### src/rtl/morse_decoder.sv
// morse_decoder: times marks/spaces on a keyed line, classifies dots/dashes
// and decodes the letters A-H into a 3-bit code.
module morse_decoder #(
    parameter int UNIT = 25_000_000
) (
    input  logic       clk,
    input  logic       rst,
    input  logic       key_in,
    output logic       valid,
    output logic       err,
    output logic [2:0] letter,
    output logic [2:0] sym_len,
    output logic [3:0] sym_bits,
    output logic       busy
);
    localparam int CW = $clog2(6*UNIT+1);
    localparam logic [CW-1:0] C_MAX  = CW'(6*UNIT);
    localparam logic [CW-1:0] C_DASH = CW'(2*UNIT);
    localparam logic [CW-1:0] C_ONE  = CW'(1);

    typedef enum logic [2:0] {S_IDLE, S_MARK, S_SPACE, S_DECODE, S_WAIT} state_t;

    state_t          r_state, w_next;
    logic            r_sync1, r_ks;
    logic [CW-1:0]   r_cnt, w_cnt;
    logic [3:0]      r_buf, w_buf;
    logic [2:0]      r_n, w_n;
    logic            r_ovf, w_ovf;
    logic            r_valid, w_valid, r_err, w_err;
    logic [2:0]      r_letter, w_letter, r_len, w_len;
    logic [3:0]      r_bits, w_bits;
    logic            w_hit;
    logic [2:0]      w_code;

    always_ff @(posedge clk or negedge rst) begin
        if (!rst) begin
            r_state  <= S_IDLE;
            r_sync1  <= 1'b0;
            r_ks     <= 1'b0;
            r_cnt    <= '0;
            r_buf    <= '0;
            r_n      <= '0;
            r_ovf    <= 1'b0;
            r_valid  <= 1'b0;
            r_err    <= 1'b0;
            r_letter <= '0;
            r_len    <= '0;
            r_bits   <= '0;
        end else begin
            r_state  <= w_next;
            r_sync1  <= key_in;
            r_ks     <= r_sync1;
            r_cnt    <= w_cnt;
            r_buf    <= w_buf;
            r_n      <= w_n;
            r_ovf    <= w_ovf;
            r_valid  <= w_valid;
            r_err    <= w_err;
            r_letter <= w_letter;
            r_len    <= w_len;
            r_bits   <= w_bits;
        end
    end

    // Upper buffer bits stay zero, so the raw {count, buffer} is the lookup key.
    always_comb begin
        w_hit  = 1'b1;
        w_code = 3'd0;
        case ({r_n, r_buf})
            7'b010_0001: w_code = 3'd0;
            7'b100_1000: w_code = 3'd1;
            7'b100_1010: w_code = 3'd2;
            7'b011_0100: w_code = 3'd3;
            7'b001_0000: w_code = 3'd4;
            7'b100_0010: w_code = 3'd5;
            7'b011_0110: w_code = 3'd6;
            7'b100_0000: w_code = 3'd7;
            default:     w_hit  = 1'b0;
        endcase
    end

    always_comb begin
        w_next   = r_state;
        w_cnt    = (r_cnt == C_MAX) ? r_cnt : r_cnt + C_ONE;
        w_buf    = r_buf;
        w_n      = r_n;
        w_ovf    = r_ovf;
        w_valid  = 1'b0;
        w_err    = 1'b0;
        w_letter = r_letter;
        w_len    = r_len;
        w_bits   = r_bits;
        case (r_state)
            S_IDLE: begin
                if (r_ks) begin
                    w_next = S_MARK;
                    w_cnt  = C_ONE;
                end
            end
            S_MARK: begin
                if (r_cnt == C_MAX) begin
                    w_err  = 1'b1;
                    w_buf  = '0;
                    w_n    = '0;
                    w_ovf  = 1'b0;
                    w_next = S_WAIT;
                end else if (!r_ks) begin
                    w_ovf  = r_ovf | (r_n == 3'd4);
                    w_buf  = (r_n == 3'd4) ? r_buf : {r_buf[2:0], r_cnt >= C_DASH};
                    w_n    = (r_n == 3'd4) ? r_n : r_n + 3'd1;
                    w_next = S_SPACE;
                    w_cnt  = C_ONE;
                end
            end
            S_SPACE: begin
                if (r_cnt == C_DASH) begin
                    w_next = S_DECODE;
                end else if (r_ks) begin
                    w_next = S_MARK;
                    w_cnt  = C_ONE;
                end
            end
            S_DECODE: begin
                w_valid  = w_hit & ~r_ovf;
                w_err    = ~(w_hit & ~r_ovf);
                w_letter = w_valid ? w_code : r_letter;
                w_len    = w_valid ? r_n : r_len;
                w_bits   = w_valid ? r_buf : r_bits;
                w_buf    = '0;
                w_n      = '0;
                w_ovf    = 1'b0;
                w_next   = r_ks ? S_MARK : S_IDLE;
                w_cnt    = C_ONE;
            end
            S_WAIT: begin
                if (!r_ks) w_next = S_IDLE;
            end
            default: w_next = S_IDLE;
        endcase
    end

    always_comb begin
        busy     = (r_state != S_IDLE);
        valid    = r_valid;
        err      = r_err;
        letter   = r_letter;
        sym_len  = r_len;
        sym_bits = r_bits;
    end
endmodule

### config.mk
export PLATFORM = ihp-sg13g2
export DESIGN_NAME = morse_decoder
export DESIGN_NICKNAME = d
export VERILOG_FILES = /design/src/rtl/morse_decoder.sv
export SDC_FILE = /design/constraint.sdc
export NUM_CORES = 1
export LEC_CHECK = 0
export ABC_CLOCK_PERIOD_IN_PS = 4400
export BUFFER_PORTS_ARGS = -buffer_cell sg13g2_buf_2
export CAP_MARGIN = 0
export CORE_MARGIN = 20
export CORE_UTILIZATION = 65
export CTS_CLUSTER_DIAMETER = 200
export DETAILED_ROUTE_END_ITERATION = 8
export PLACE_DENSITY = 0.87
export SLEW_MARGIN = 20
export SYNTH_ARGS = -nofsm -noshare
export SYNTH_HDL_FRONTEND = slang
export SYNTH_SLANG_ARGS = --single-unit
### constraint.sdc
create_clock -name clk -period 4.4 [get_ports clk]
set_clock_uncertainty 0.2 [all_clocks]
set_input_delay 0.66 -clock clk [delete_from_list [all_inputs] [get_ports clk]]
set_output_delay 0.66 -clock clk [all_outputs]
set_load 0.02 [all_outputs]
# --- Word level (Yosys, flattened, before mapping) ---
# Cells that the tools add are included.
# W data, S select, Z words.
totals:
  ff_bits: 53
  input_bits: 3
  elab_cells: 74
op_classes:
  order_cmp: 1
  bitwise: 4
  n_addsub: 2
  eq_ne: 18
  muxes: 29
  reduce_logical: 8
op_table:
  columns: ["operator", "count"]
  rows:
  - ["$mux W28", 5]
  - ["$pmux W28 S4", 1]
  - ["$add A28 B1 Y28 const B", 1]
  - ["$eq A28 B26 Y1 const B", 1]
  - ["$eq A28 B28 Y1 const B", 1]
  - ["$eq A7 B7 Y1 const B", 4]
  - ["$ge A28 B26 Y1 const B", 1]
  - ["$mux W3", 8]
  - ["$eq A7 B6 Y1 const B", 3]
  - ["$pmux W3 S7", 1]
  - ["$pmux W3 S5", 1]
  - ["$mux W4", 3]
  - ["$pmux W4 S2", 1]
  - ["$reduce_or A8 Y1", 1]
  - ["$eq A7 B5 Y1 const B", 1]
  - ["$eq A3 B2 Y1 const B", 2]
  - ["$eq A3 B3 Y1 const B", 2]
  - ["$mux W1", 6]
  - ["$ne A3 B3 Y1 const B", 2]
  - ["$pmux W3 S2", 1]
  - ["$reduce_and A2 Y1", 3]
  - ["$pmux W1 S2", 2]
  - ["$add A3 B1 Y3 const B", 1]
  - ["$eq A3 B1 Y1 const B", 1]
  - ["other kinds (8)", 9]

# --- Depth between registers and ports, before layout ---
# Gate-level depths: netlist of the first run.
logic_depth:
  depth_word: 6
  mapped_depth: 8
  mapped_depth_nobuf: 6

# --- Least setup slack after synthesis of the first run ---
# No wires, ideal clock.
synth_path:
  kind: "register to register"
  startpoint: "register r_cnt[24]"
  endpoint: "register r_buf[0]"
  arrival_time_ns: 1.192
  setup_slack_ns: 2.886
  t_required_ns: 4.078
  stages_incl_launch_ff: 8
  cell_sequence: "dfrbpq_1 > nor4_2 > nand3b_1 > nor4_2 > or2_1 > buf_8 > or4_2 > o21ai_1"
synth_between:
  elab_chain_len: 5
  word_cells_on_any_way: 9
  classes_between: "1 x order compare; 3 x eq/ne; 4 x mux; 1 x reduce/logical"
synth_lines:
  columns: ["element", "line_no", "rtl"]
  rows:
  - ["start: declaration", "25", "logic [CW-1:0] r_cnt, w_cnt;"]
  - ["start signal: assignment", "53", "r_cnt <= w_cnt;"]
  - ["$ge A28 B26 Y1", "109", "w_buf = (r_n == 3'd4) ? r_buf : {r_buf[2:0], r_cnt >= C_DASH};"]
  - ["$mux W4", "109", null]
  - ["$mux W4", "107", "end else if (!r_ks) begin"]
  - ["$mux W4", "101", "if (r_cnt == C_MAX) begin"]
  - ["$pmux W4 S2", "93", "case (r_state)"]
  - ["end signal: assignment", "54", "r_buf <= w_buf;"]
  - ["end: declaration", "26", "logic [3:0] r_buf, w_buf;"]
# Several ways; a longest one is shown, not always the timed one. The select of a mux whose other input is x is not followed.
# A chain may end at the register's enable or synchronous reset.

# --- Final worst setup path of the first run ---
layout_path:
  startpoint: "register r_cnt[0]"
  endpoint: "register r_cnt[18]"
layout_between:
  elab_chain_len: 5
  word_cells_on_any_way: 9
  classes_between: "1 x add/sub; 2 x eq/ne; 6 x mux"
layout_lines:
  columns: ["element", "line_no", "rtl"]
  rows:
  - ["$add A28 B1 Y28 / $eq A28 B28 Y1 (equally long branches)", "84, 101", null]
  - ["$mux W28", "84", "w_cnt = (r_cnt == C_MAX) ? r_cnt : r_cnt + C_ONE;"]
  - ["$mux W28 (on tied branches)", "95, 118, 107", null]
  - ["$mux W28 (on tied branches)", "116, 101", null]
  - ["$pmux W28 S4 *", "93", null]
  - ["named net w_cnt[18]", "25", null]
# Mark *: on every way through the listed nets, which the timed path passes. The rest lies on a longest branch.

==> metrics.log, run 1 <==
[metrics] number of failing hold endpoints at the final stage: 0
[metrics] Routed WL: slightly above 7 mm
[metrics] Metal3 WL: ~3.3 mm
[metrics] Layout fillers: 330
[metrics] instance count along the most critical hold path: 0
[metrics] crit end category: register
[metrics] status: complete, no violations
[metrics] minimum clock period after layout: 1.92 ns
[metrics] storage element area: ~0.0026 mm²
[metrics] final number of max-transition violations: 0
[metrics] fraction of layout instances using a drive strength above 1: under 10%
[metrics] final sum of negative setup slack: 0 ns
[metrics] weighted congestion at the end of routability-driven global placement: about 0.46
[metrics] total gr overflow: 0
[metrics] number of distinct library cells after synthesis: 29
[metrics] Overall Power: around 0.0010 W
[metrics] wire length of the first global-routing pass: approximately 12 mm
[metrics] number of global-route vias before repair: between 2000 and 2500
[metrics] number of diodes added for antenna fixing: 0
[metrics] maximum number of pins on one net before global-route repair: 9
[metrics] CTS Hold Bufs: 0
[metrics] Reg2Reg Depth: 7
[metrics] synthesized net count: a little over 300
[metrics] CTS sink count: 53
[metrics] leakage power: between 100 and 150 nW
[metrics] Power Dens Cells: slightly below 200 mW/mm²
[metrics] Worst Path Arrival: 1.83 ns
[metrics] initial antenna violation count: 0
[metrics] transition time of the tightest slew-check pin: roughly 0.43 ns
[metrics] warning count from the yosys run: 1
[metrics] quantity of gates resized following cts: 0
[metrics] post-route antenna net violation count: 0
[metrics] count of vias placed by the detailed router: roughly 2100
[metrics] Mapped Area: about 0.0050 mm²
[metrics] Die Width: between 100 and 150 µm
[metrics] overall die area: 0.0163 mm²
[metrics] register clock-pin slew on the reported worst setup and hold paths: ~0.050 ns
[metrics] average detailed-routed wire length per instance: between 20 and 25 µm
[metrics] Req. time, crit path: roughly 4.3 ns
[metrics] post-synthesis average cell area: 16.4 µm²
[metrics] Tap Count: 0
[metrics] initial core utilization: 69.1%
[metrics] area of the multi-input gates: between 0.002 and 0.0025 mm²
[metrics] Max-Cap Viols: 0
[metrics] H-tree lvl count: 3
[metrics] RSZ-0062 raised after global routing: false
[metrics] quantity of I/O buffers inserted on ports: 15
[metrics] length of routed wiring on Metal2: about 3.8 mm
[metrics] endpoints failing setup: 0
[metrics] number of iterations in the first detailed-routing pass: 4
[metrics] Worst Setup Start Kind: register
[metrics] nets@finish: 341
[metrics] top fanout value on the critical path: 6
[metrics] instance area at placement: 0.00518 mm²
[metrics] vias per cell: around 6.3
[metrics] pins over their fanout limit: 0
[metrics] Starting DRT DRC Count: ~110
[metrics] number of storage elements in the synthesis netlist: 53
[metrics] Max-slew headroom: roughly 83%
[metrics] Cells after Synth: between 300 and 400
[metrics] Worst Hold Class: register to register
[metrics] Final Cycle Share: a little over two fifths
[metrics] Max Clk Rate: 522 MHz
[metrics] total routing usage reported by global routing: under 10%
[metrics] core region area: approximately 0.0073 mm²
[metrics] Residual DRC: 0
[metrics] clock network latency to the later pin of the worst-skew pair: between 0.2 and 0.25 ns
[metrics] commonest cells after routing, fill and taps aside: sg13g2_dfrbpq_1, sg13g2_nand2_1, sg13g2_o21ai_1
[metrics] CTS root buffer: sg13g2_buf_4
[metrics] leading cell type in the layout, fill and taps excluded: sg13g2_dfrbpq_1
[metrics] routed length on Metal4: about 160 µm
[metrics] CTS max path bufs: 2
[metrics] std cell rows: 22
[metrics] post-route cell area: 0.00533 mm²
[metrics] total clock buffers created by CTS: 9
[metrics] peak ir drop on the vdd network: roughly 1.8 mV
[metrics] clock tree from TritonCTS: built
[metrics] total half-perimeter wirelength after legalization and detailed placement: approximately 5.7 mm
[metrics] post-layout utilization of the core: about three quarters
[metrics] number of primary I/O pins: 16
[metrics] part of the Yosys area used for sequential elements: 51.8%
[metrics] Die Y-Extent: ~130 µm
[metrics] crit path kind: register to register
[metrics] Setup Buffers After CTS: 0
[metrics] synth-to-layout area growth: 6.15%
[metrics by stage]
step                hold slack (ns)  setup slack [ns]  instances
finish                     0.000374              2.48        339
global route                0.00803              2.33        339
CTS                         0.00360              2.49        339
detailed placement         -0.00872              2.51        327
global placement            -0.0105              2.56        327
floorplan                   -0.0164              2.89        306
[sequential cells by signal (all words and copies together) (netlist names), 3 cells and up]
signal,cells
letter,3
r_buf,4
r_cnt,28
r_n,3
r_state,3
sym_bits,4
sym_len,3
[Yosys cell counts]
library cell | n | area share [%]
sg13g2_a21o_1 | 3 | 0.76
sg13g2_a21oi_1 | 10 | 1.8
sg13g2_a221oi_1 | 3 | 0.87
sg13g2_a22oi_1 | 2 | 0.43
sg13g2_and2_1 | 4 | 0.72
sg13g2_and3_1 | 6 | 1.5
sg13g2_and4_1 | 1 | 0.29
sg13g2_buf_1 | 7 | 1.0
sg13g2_buf_2 | 1 | 0.18
sg13g2_buf_8 | 1 | 0.47
sg13g2_dfrbpq_1 | 53 | 52
sg13g2_inv_1 | 17 | 1.8
sg13g2_mux2_1 | 2 | 0.72
sg13g2_nand2_1 | 48 | 6.9
sg13g2_nand2b_1 | 5 | 0.90
sg13g2_nand3_1 | 15 | 2.7
sg13g2_nand3b_1 | 4 | 1.0
sg13g2_nand4_1 | 11 | 2.4
sg13g2_nor2_1 | 26 | 3.8
sg13g2_nor2b_1 | 9 | 1.6
sg13g2_nor3_1 | 9 | 1.6
sg13g2_nor4_1 | 4 | 0.87
sg13g2_nor4_2 | 3 | 1.3
sg13g2_o21ai_1 | 31 | 5.6
sg13g2_or2_1 | 1 | 0.18
sg13g2_or3_1 | 1 | 0.25
sg13g2_or4_2 | 1 | 0.33
sg13g2_xnor2_1 | 19 | 5.5
sg13g2_xor2_1 | 9 | 2.6
[logic make-up (layout without fill, tap and decap cells)]
kind of cell | after synthesis | after routing | synth area share [%]
compound gates | 49 | 49 | 9.47
mux | 2 | 2 | 0.723
buf+inv | 26 | 59 | 3.51
simple gates | 148 | 148 | 26.4
flops | 53 | 53 | 51.8
xor+xnor | 28 | 28 | 8.10
[critical path, stage by stage (launching register included)]
cell	delay, ns
sg13g2_dfrbpq_1	0.25
sg13g2_nand4_1	0.31
sg13g2_nor4_2	0.34
sg13g2_buf_1	0.22
sg13g2_and3_1	0.20
sg13g2_nand3_1	0.11
sg13g2_xor2_1	0.11
sg13g2_nor2_1	0.05
[layer usage]
metal	part of all wire [%]	vias up	GRT usage (%)
Metal5	0	-	0
Metal3	46	44	10.4
Metal4	2.3	0	0.0584
Metal1	-	1150	-
Metal2	52	947	16.5
[worst paths after layout]
check                           slack (ns)    endpoint     start
worst min register to register      0.0004        r_ks   r_sync1
max in group asynchronous             2.79    r_cnt[2]       rst
worst max register to register        2.48   r_cnt[18]  r_cnt[0]
worst min-delay path                0.0004        r_ks   r_sync1
worst max-delay path                  2.48   r_cnt[18]  r_cnt[0]
min in group asynchronous             0.45  sym_len[0]       rst
[cell type report]
class                      instances  share of cell area, %
multi-input combinational        227                   42.1
clock inverter                     3                  0.307
clock buffer                       9                   2.45
inverter                          17                   1.74
sequential                        53                   48.8
timing repair buffer              30                   4.60
[power breakdown]
group	switching (W)	internal [W]	total (W)
clock network	0.0000968	0.0000774	0.000174
registers	0.0000216	0.000708	0.000730
logic	0.0000854	0.0000602	0.000146
Note: power is estimated with default switching activity, not from simulation.
==> run 2: changes to the inputs <==
--- a/config.mk
+++ b/config.mk
@@ -5,14 +5,14 @@
 export SDC_FILE = /design/constraint.sdc
 export NUM_CORES = 1
 export LEC_CHECK = 0
-export ABC_CLOCK_PERIOD_IN_PS = 4400
+export ABC_CLOCK_PERIOD_IN_PS = 1900
 export BUFFER_PORTS_ARGS = -buffer_cell sg13g2_buf_2
 export CAP_MARGIN = 0
 export CORE_MARGIN = 20
-export CORE_UTILIZATION = 65
+export CORE_UTILIZATION = 60
 export CTS_CLUSTER_DIAMETER = 200
 export DETAILED_ROUTE_END_ITERATION = 8
-export PLACE_DENSITY = 0.87
+export PLACE_DENSITY = 0.81
 export SLEW_MARGIN = 20
 export SYNTH_ARGS = -nofsm -noshare
 export SYNTH_HDL_FRONTEND = slang
==> constraint.sdc (replaced) <==
create_clock -name clk -period 1.9 [get_ports clk]
set_clock_uncertainty 0.2 [all_clocks]
set_input_delay 0.285 -clock clk [delete_from_list [all_inputs] [get_ports clk]]
set_output_delay 0.285 -clock clk [all_outputs]
set_load 0.02 [all_outputs]
==> metrics.log, run 2 (synthesis results as in run 1) <==
[metrics] number of flip-flops under the largest register name: 28 (unchanged)
[metrics] wire length of the first global-routing pass: 12.8 mm (was 12.3 mm)
[metrics] number of primary I/O pins: 16 (unchanged)
[metrics] Worst Path Arrival: 1.58 ns (was 1.83 ns)
[metrics] logic depth of the worst path, buffers included: 8 (was 7)
[metrics] overall die area: 0.0173 mm² (was 0.0163 mm²)
[metrics] Max-Cap Viols: 0 (unchanged)
[metrics] Max Clk Rate: 597 MHz (was 522 MHz)
[metrics] number of global-route vias before repair: 2189 (was 2130)
[metrics] RSZ-0062 raised after global routing: false (unchanged)
[metrics] crit path kind: register to register (unchanged)
[metrics] synth-to-layout area growth: 7.67% (was 6.15%)
[metrics] number of failing hold endpoints at the final stage: 0 (unchanged)
[metrics] CTS root buffer: sg13g2_buf_4 (unchanged)
[metrics] H-tree lvl count: 3 (unchanged)
[metrics] leakage power: 183 nW (was 147 nW)
[metrics] routed length on Metal4: 138 µm (was 164 µm)
[metrics] Setup Buffers After CTS: 0 (unchanged)
[metrics] peak ir drop on the vdd network: 5.06 mV (was 1.83 mV)
[metrics] instance count along the most critical hold path: 0 (unchanged)
[metrics] number of diodes added for antenna fixing: 0 (unchanged)
[metrics] switching fraction of total power: 19.5% (was 19.4%)
[metrics] Internal Pwr Total: 0.00196 W (was 0.000846 W)
[metrics] Worst Hold Class: register to register (unchanged)
[metrics] Layout fillers: 388 (was 330)
[metrics] Die Y-Extent: 131 µm (was 128 µm)
[metrics] minimum clock period after layout: 1.67 ns (was 1.92 ns)
[metrics] top fanout value on the critical path: 8 (was 6)
[metrics] Reg2Reg Depth: 8 (was 7)
[metrics] weighted congestion at the end of routability-driven global placement: 0.468 (was 0.465)
[metrics] average detailed-routed wire length per instance: 22.0 µm (was 21.4 µm)
[metrics] Final Cycle Share: 88.1% (was 43.5%)
[metrics] Top delay family on crit path: simple AND/OR/NAND/NOR gates (unchanged)
[metrics] Routed WL: 7.67 mm (was 7.25 mm)
[metrics] clock tree from TritonCTS: built (unchanged)
[metrics] endpoints failing setup: 0 (unchanged)
[metrics] Max-slew headroom: 83.7% (was 82.9%)
[metrics] Sw Pwr: 0.000476 W (was 0.000204 W)
[metrics] status: complete, no violations (unchanged)
[metrics] total half-perimeter wirelength after legalization and detailed placement: 5.95 mm (was 5.68 mm)
[metrics] Tap Count: 0 (unchanged)
[metrics] Metal3 WL: 3.40 mm (was 3.30 mm)
[metrics] Residual DRC: 0 (unchanged)
[metrics] Starting DRT DRC Count: 109 (was 113)
[metrics] length of routed wiring on Metal2: 4.13 mm (was 3.78 mm)
[metrics] Die Width: 131 µm (was 128 µm)
[metrics] CTS Hold Bufs: 1 (was 0)
[metrics] crit path cell chain: nor3_1 -> nand3_1 -> a21oi_1 -> nand2_1 -> buf_1 -> buf_1 -> nand2_1 -> o21ai_1 (was nand4_1 -> nor4_2 -> buf_1 -> and3_1 -> nand3_1 -> xor2_1 -> nor2_1)
[metrics] final sum of negative setup slack: 0 ns (unchanged)
[metrics] total clock buffers created by CTS: 9 (unchanged)
[metrics] sequential share of power: 69.5% (about the same)
[metrics] final number of max-transition violations: 0 (unchanged)
[metrics] commonest cells after routing, fill and taps aside: sg13g2_dfrbpq_1, sg13g2_nand2_1, sg13g2_o21ai_1 (unchanged)
[metrics] quantity of gates resized following cts: 0 (unchanged)
[metrics] initial core utilization: 63.3% (was 69.1%)
[metrics] Req. time, crit path: 1.81 ns (was 4.31 ns)
[metrics] CTS sink count: 53 (unchanged)
[metrics] count of placed standard cells in the final layout, fillers left out: 348 (was 339)
[metrics] nets@finish: 350 (was 341)
[metrics] clock network latency to the later pin of the worst-skew pair: 0.23 ns (about the same)
[metrics] Power Dens Cells: 451 mW/mm² (was 197 mW/mm²)
[metrics] critical-path cell with the highest stage delay: sg13g2_nor3_1 (was sg13g2_nor4_2)
[metrics] total routing usage reported by global routing: 6.39% (was 6.56%)
[metrics] maximum number of pins on one net before global-route repair: 9 (unchanged)
[metrics] count of placed standard cells including taps: 335 (was 327)
[metrics] crit end category: register (unchanged)
[metrics] fraction of layout instances using a drive strength above 1: 8.33% (was 8.26%)
[metrics] fraction of power consumed by the clock network: 16.7% (was 16.6%)
[metrics] leading cell type in the layout, fill and taps excluded: sg13g2_dfrbpq_1 (unchanged)
[metrics] maximum cell stage delay along the critical path: 0.24 ns (was 0.34 ns)
[metrics] count of vias placed by the detailed router: 2209 (was 2141)
[metrics] post-route antenna net violation count: 0 (unchanged)
[metrics] pins over their fanout limit: 0 (unchanged)
[metrics] vias per cell: 6.35 (was 6.32)
[metrics] number of iterations in the first detailed-routing pass: 4 (unchanged)
[metrics] transition time of the tightest slew-check pin: 0.409 ns (was 0.428 ns)
[metrics] quantity of I/O buffers inserted on ports: 15 (unchanged)
[metrics] part of the power in combinational logic: 13.9% (about the same)
[metrics] largest register by flop count: r_cnt (unchanged)
[metrics] storage element area: 0.00260 mm² (unchanged)
[metrics] register clock-pin slew on the reported worst setup and hold paths: 0.05 ns (about the same)
[metrics] initial antenna violation count: 0 (unchanged)
[metrics] core region area: 0.00793 mm² (was 0.00726 mm²)
[metrics] CP bufs+invs: 2 (was 1)
[metrics] Worst Setup Start Kind: register (unchanged)
[metrics] std cell rows: 23 (was 22)
[metrics] CTS max path bufs: 2 (unchanged)
[metrics] area of the multi-input gates: 0.00224 mm² (unchanged)
[metrics] total gr overflow: 0 (unchanged)
## run 2: cell count changes in the layout (fill, tap and decap cells not counted)
cell	previous run	this run
sg13g2_buf_2	15	16
sg13g2_dlygate4sd3_1	0	1
sg13g2_buf_1	15	22
## run 2: per-stage QoR
step / instance area (µm²) / hold slack, ns / worst slack [ns] / total power, W / util (%)
after floorplan: 5020 / -0.0164 / 0.386 / 0.00194 / -
after global placement: 5240 / -0.0157 / 0.272 / 0.00205 / 66.1
after detailed placement: 5240 / 0.00113 / 0.254 / 0.00205 / 66.1
after CTS: 5400 / 0.0144 / 0.237 / 0.00245 / 68.1
after global routing: 5400 / 0.0155 / 0.0464 / 0.00253 / 68.1
final: 5400 / 0.0129 / 0.226 / 0.00244 / 68.1
## run 2: worst paths after layout
kind | startpoint | to | slack, ns
min reg2reg | r_sync1 | r_ks | 0.01
max | r_buf[1] | sym_len[2] | 0.23
min | r_sync1 | r_ks | 0.01
max in group asynchronous | rst | r_cnt[12] | 0.95
max reg2reg | r_buf[1] | sym_len[2] | 0.23
min in group asynchronous | rst | r_cnt[13] | 0.07
## run 2: layer usage
layer | vias to the layer above | GRT usage [%] | part of all wire (%)
Metal5 | - | 0 | 0
Metal3 | 41 | 10.3 | 44
Metal4 | 0 | 0.0271 | 1.8
Metal2 | 997 | 15.9 | 54
Metal1 | 1171 | - | -
## run 2: cell type report
class / instances / share of cell area [%]
inverters: 17 / 1.71
flip-flops and latches: 53 / 48.1
clock inverters: 3 / 0.302
clock buffers: 9 / 2.42
repair buffers: 39 / 5.95
multi-input cells: 227 / 41.6
## run 2: power by group through the flow
| stage | clock network [W] | registers (W) | logic, W |
|---|---|---|---|
| after floorplan | 0 | 0.00173 | 0.000205 |
| after global placement | 0 | 0.00171 | 0.000334 |
| after detailed placement | 0 | 0.00171 | 0.000339 |
| after CTS | 0.000417 | 0.00169 | 0.000342 |
| after global routing | 0.000456 | 0.00170 | 0.000375 |
| final | 0.000406 | 0.00169 | 0.000338 |
==> run 3: changes to the inputs <==
--- a/config.mk
+++ b/config.mk
@@ -8,11 +8,13 @@
 export ABC_CLOCK_PERIOD_IN_PS = 1900
 export BUFFER_PORTS_ARGS = -buffer_cell sg13g2_buf_2
 export CAP_MARGIN = 0
+export CORE_ASPECT_RATIO = 1.4
 export CORE_MARGIN = 20
 export CORE_UTILIZATION = 60
 export CTS_CLUSTER_DIAMETER = 200
 export DETAILED_ROUTE_END_ITERATION = 8
 export PLACE_DENSITY = 0.81
+export SKIP_LAST_GASP = 1
 export SLEW_MARGIN = 20
 export SYNTH_ARGS = -nofsm -noshare
 export SYNTH_HDL_FRONTEND = slang
==> metrics.log, run 3 (synthesis results as in run 1) <==
[metrics] status: complete, no violations (unchanged)
[metrics] crit path kind: register to register (unchanged)
[metrics] Power Dens Cells: 452 mW/mm² (was 451 mW/mm²)
[metrics] minimum clock period after layout: 1.68 ns (was 1.67 ns)
[metrics] Layout fillers: 380 (was 388)
[metrics] Worst Setup Start Kind: register (unchanged)
[metrics] leading cell type in the layout, fill and taps excluded: sg13g2_dfrbpq_1 (unchanged)
[metrics] Reg2Reg Depth: 7 (was 8)
[metrics] Worst Path Arrival: 1.58 ns (about the same)
[metrics] average detailed-routed wire length per instance: 23.3 µm (was 22.0 µm)
[metrics] Max Clk Rate: 594 MHz (was 597 MHz)
[metrics] storage element area: 0.00260 mm² (unchanged)
[metrics] endpoints failing setup: 0 (unchanged)
[metrics] std cell rows: 27 (was 23)
[metrics] largest register by flop count: r_cnt (unchanged)
[metrics] Final Cycle Share: 88.6% (was 88.1%)
[metrics] Routed WL: 8.07 mm (was 7.67 mm)
[metrics] vias per cell: 6.44 (was 6.35)
[metrics] register clock-pin slew on the reported worst setup and hold paths: 0.05 ns (about the same)
[metrics] initial core utilization: 64.0% (was 63.3%)
[metrics] Residual DRC: 0 (unchanged)
[metrics] CTS root buffer: sg13g2_buf_4 (unchanged)
[metrics] minimum setup slack among reg-to-reg paths: 0.22 ns (was 0.23 ns)
[metrics] total routing usage reported by global routing: 6.73% (was 6.39%)
[metrics] wire length of the first global-routing pass: 13.4 mm (was 12.8 mm)
[metrics] fraction of layout instances using a drive strength above 1: 8.36% (was 8.33%)
[metrics] final sum of negative setup slack: 0 ns (unchanged)
[metrics] clock tree from TritonCTS: built (unchanged)
[metrics] number of failing hold endpoints at the final stage: 0 (unchanged)
[metrics] Starting DRT DRC Count: 139 (was 109)
[metrics] total clock buffers created by CTS: 9 (unchanged)
[metrics] endpoint of the worst register-to-register path: sym_bits[2] (was sym_len[2])
[metrics] synth-to-layout area growth: 7.63% (was 7.67%)
[metrics] final number of max-transition violations: 0 (unchanged)
[metrics] Setup Buffers After CTS: 0 (unchanged)
[metrics] overall die area: 0.0174 mm² (was 0.0173 mm²)
[metrics] Tap Count: 0 (unchanged)
[metrics] Max-Cap Viols: 0 (unchanged)
[metrics] clock network latency to the later pin of the worst-skew pair: 0.23 ns (about the same)
[metrics] number of iterations in the first detailed-routing pass: 4 (unchanged)
[metrics] initial antenna violation count: 0 (unchanged)
[metrics] number of primary I/O pins: 16 (unchanged)
[metrics] pins over their fanout limit: 0 (unchanged)
[metrics] crit end category: register (unchanged)
[metrics] commonest cells after routing, fill and taps aside: sg13g2_dfrbpq_1, sg13g2_nand2_1, sg13g2_o21ai_1 (unchanged)
[metrics] area of the multi-input gates: 0.00225 mm² (was 0.00224 mm²)
[metrics] nets@finish: 349 (was 350)
[metrics] Worst setup endpoint: sym_bits[2] (was sym_len[2])
[metrics] Max-slew headroom: 83.7% (about the same)
[metrics] top fanout value on the critical path: 8 (unchanged)
[metrics] Worst Hold Class: register to register (unchanged)
[metrics] leakage power: 178 nW (was 183 nW)
[metrics] count of placed standard cells in the final layout, fillers left out: 347 (was 348)
[metrics] post-layout utilization of the core: 68.9% (was 68.1%)
[metrics] RSZ-0062 raised after global routing: false (unchanged)
[metrics] quantity of I/O buffers inserted on ports: 15 (unchanged)
[metrics] total half-perimeter wirelength after legalization and detailed placement: 6.30 mm (was 5.95 mm)
[metrics] count of vias placed by the detailed router: 2233 (was 2209)
[metrics] maximum number of pins on one net before global-route repair: 9 (unchanged)
[metrics] number of global-route vias before repair: 2191 (was 2189)
[metrics] Die Y-Extent: 148 µm (was 131 µm)
[metrics] post-route antenna net violation count: 0 (unchanged)
[metrics] count of placed standard cells including taps: 334 (was 335)
[metrics] number of flip-flops under the largest register name: 28 (unchanged)
[metrics] transition time of the tightest slew-check pin: 0.409 ns (about the same)
[metrics] CTS sink count: 53 (unchanged)
[metrics] number of diodes added for antenna fixing: 0 (unchanged)
[metrics] weighted congestion at the end of routability-driven global placement: 0.465 (was 0.468)
[metrics] H-tree lvl count: 3 (unchanged)
[metrics] startpoint of the most critical setup path: r_n[2] (was r_buf[1])
[metrics] startpoint of the worst-slack reg-to-reg timing path: r_n[2] (was r_buf[1])
[metrics] Die Width: 117 µm (was 131 µm)
[metrics] CTS max path bufs: 2 (unchanged)
[metrics] peak ir drop on the vdd network: 3.65 mV (was 5.06 mV)
[metrics] core region area: 0.00784 mm² (was 0.00793 mm²)
[metrics] Req. time, crit path: 1.80 ns (was 1.81 ns)
[metrics] total gr overflow: 0 (unchanged)
[run 3: changes by cell type in the layout (fill, tap and decap cells not counted), sizes merged]
cell,change
buf,-1
[run 3: how the worst min path moves through the flow]
stage                       start    to  slack (ns)  cells past startpoint
after floorplan           r_sync1  r_ks       -0.02                      0
after global placement    r_sync1  r_ks       -0.01                      0
after detailed placement  r_sync1  r_ks      0.0002                      0
after CTS                 r_sync1  r_ks        0.01                      0
after global routing      r_sync1  r_ks        0.02                      0
final                     r_sync1  r_ks        0.01                      0
[run 3: cell type report]
class                      count  share of cell area [%]
clock buffer                   9                    2.42
inverter                      17                    1.71
timing repair buffer          38                    5.78
clock inverter                 3                   0.302
multi-input combinational    227                    41.7
sequential                    53                    48.1
[run 3: routing by layer]
layer   wire [µm]  share of wire (%)  global-route usage (%)  vias to the layer above
Metal5         23               0.28                       0                        -
Metal4        381                4.7                  0.0826                        3
Metal3       2950                 36                    8.83                       61
Metal2       4720                 58                    19.5                     1000
Metal1          -                  -                       -                     1169
[run 3: where the power goes]
group | internal (W) | switching, W
Combinational | 0.000143 | 0.000197
Clock | 0.000179 | 0.000224
Sequential | 0.00164 | 0.0000575
Total | 0.00196 | 0.000478
[run 3: worst max-delay path, cell delays in order, from the launching register on]
cell,delay [ns]
sg13g2_dfrbpq_1,0.24
sg13g2_nor3_2,0.17
sg13g2_nand3_1,0.16
sg13g2_a21oi_1,0.20
sg13g2_nand2_1,0.19
sg13g2_buf_1,0.19
sg13g2_buf_1,0.11
sg13g2_o21ai_1,0.09
[run 3: per-stage QoR]
step / instance area (µm²) / setup WS (ns) / total power, W / hold WS [ns]
floorplan: 5020 / 0.386 / 0.00194 / -0.0164
global placement: 5230 / 0.211 / 0.00205 / -0.0149
detailed placement: 5230 / 0.178 / 0.00206 / 0.000241
CTS: 5390 / 0.143 / 0.00245 / 0.0122
global route: 5400 / 0.114 / 0.00253 / 0.0176
finish: 5400 / 0.217 / 0.00244 / 0.0105
[run 3: what timing repair did]
| action | CTS | global route |
|---|---|---|
| resized for setup | 0 | 1 |
| hold buffers | 1 | 0 |
| setup endpoints to repair | 0 | 1 |
| hold endpoints to repair | 1 | 0 |
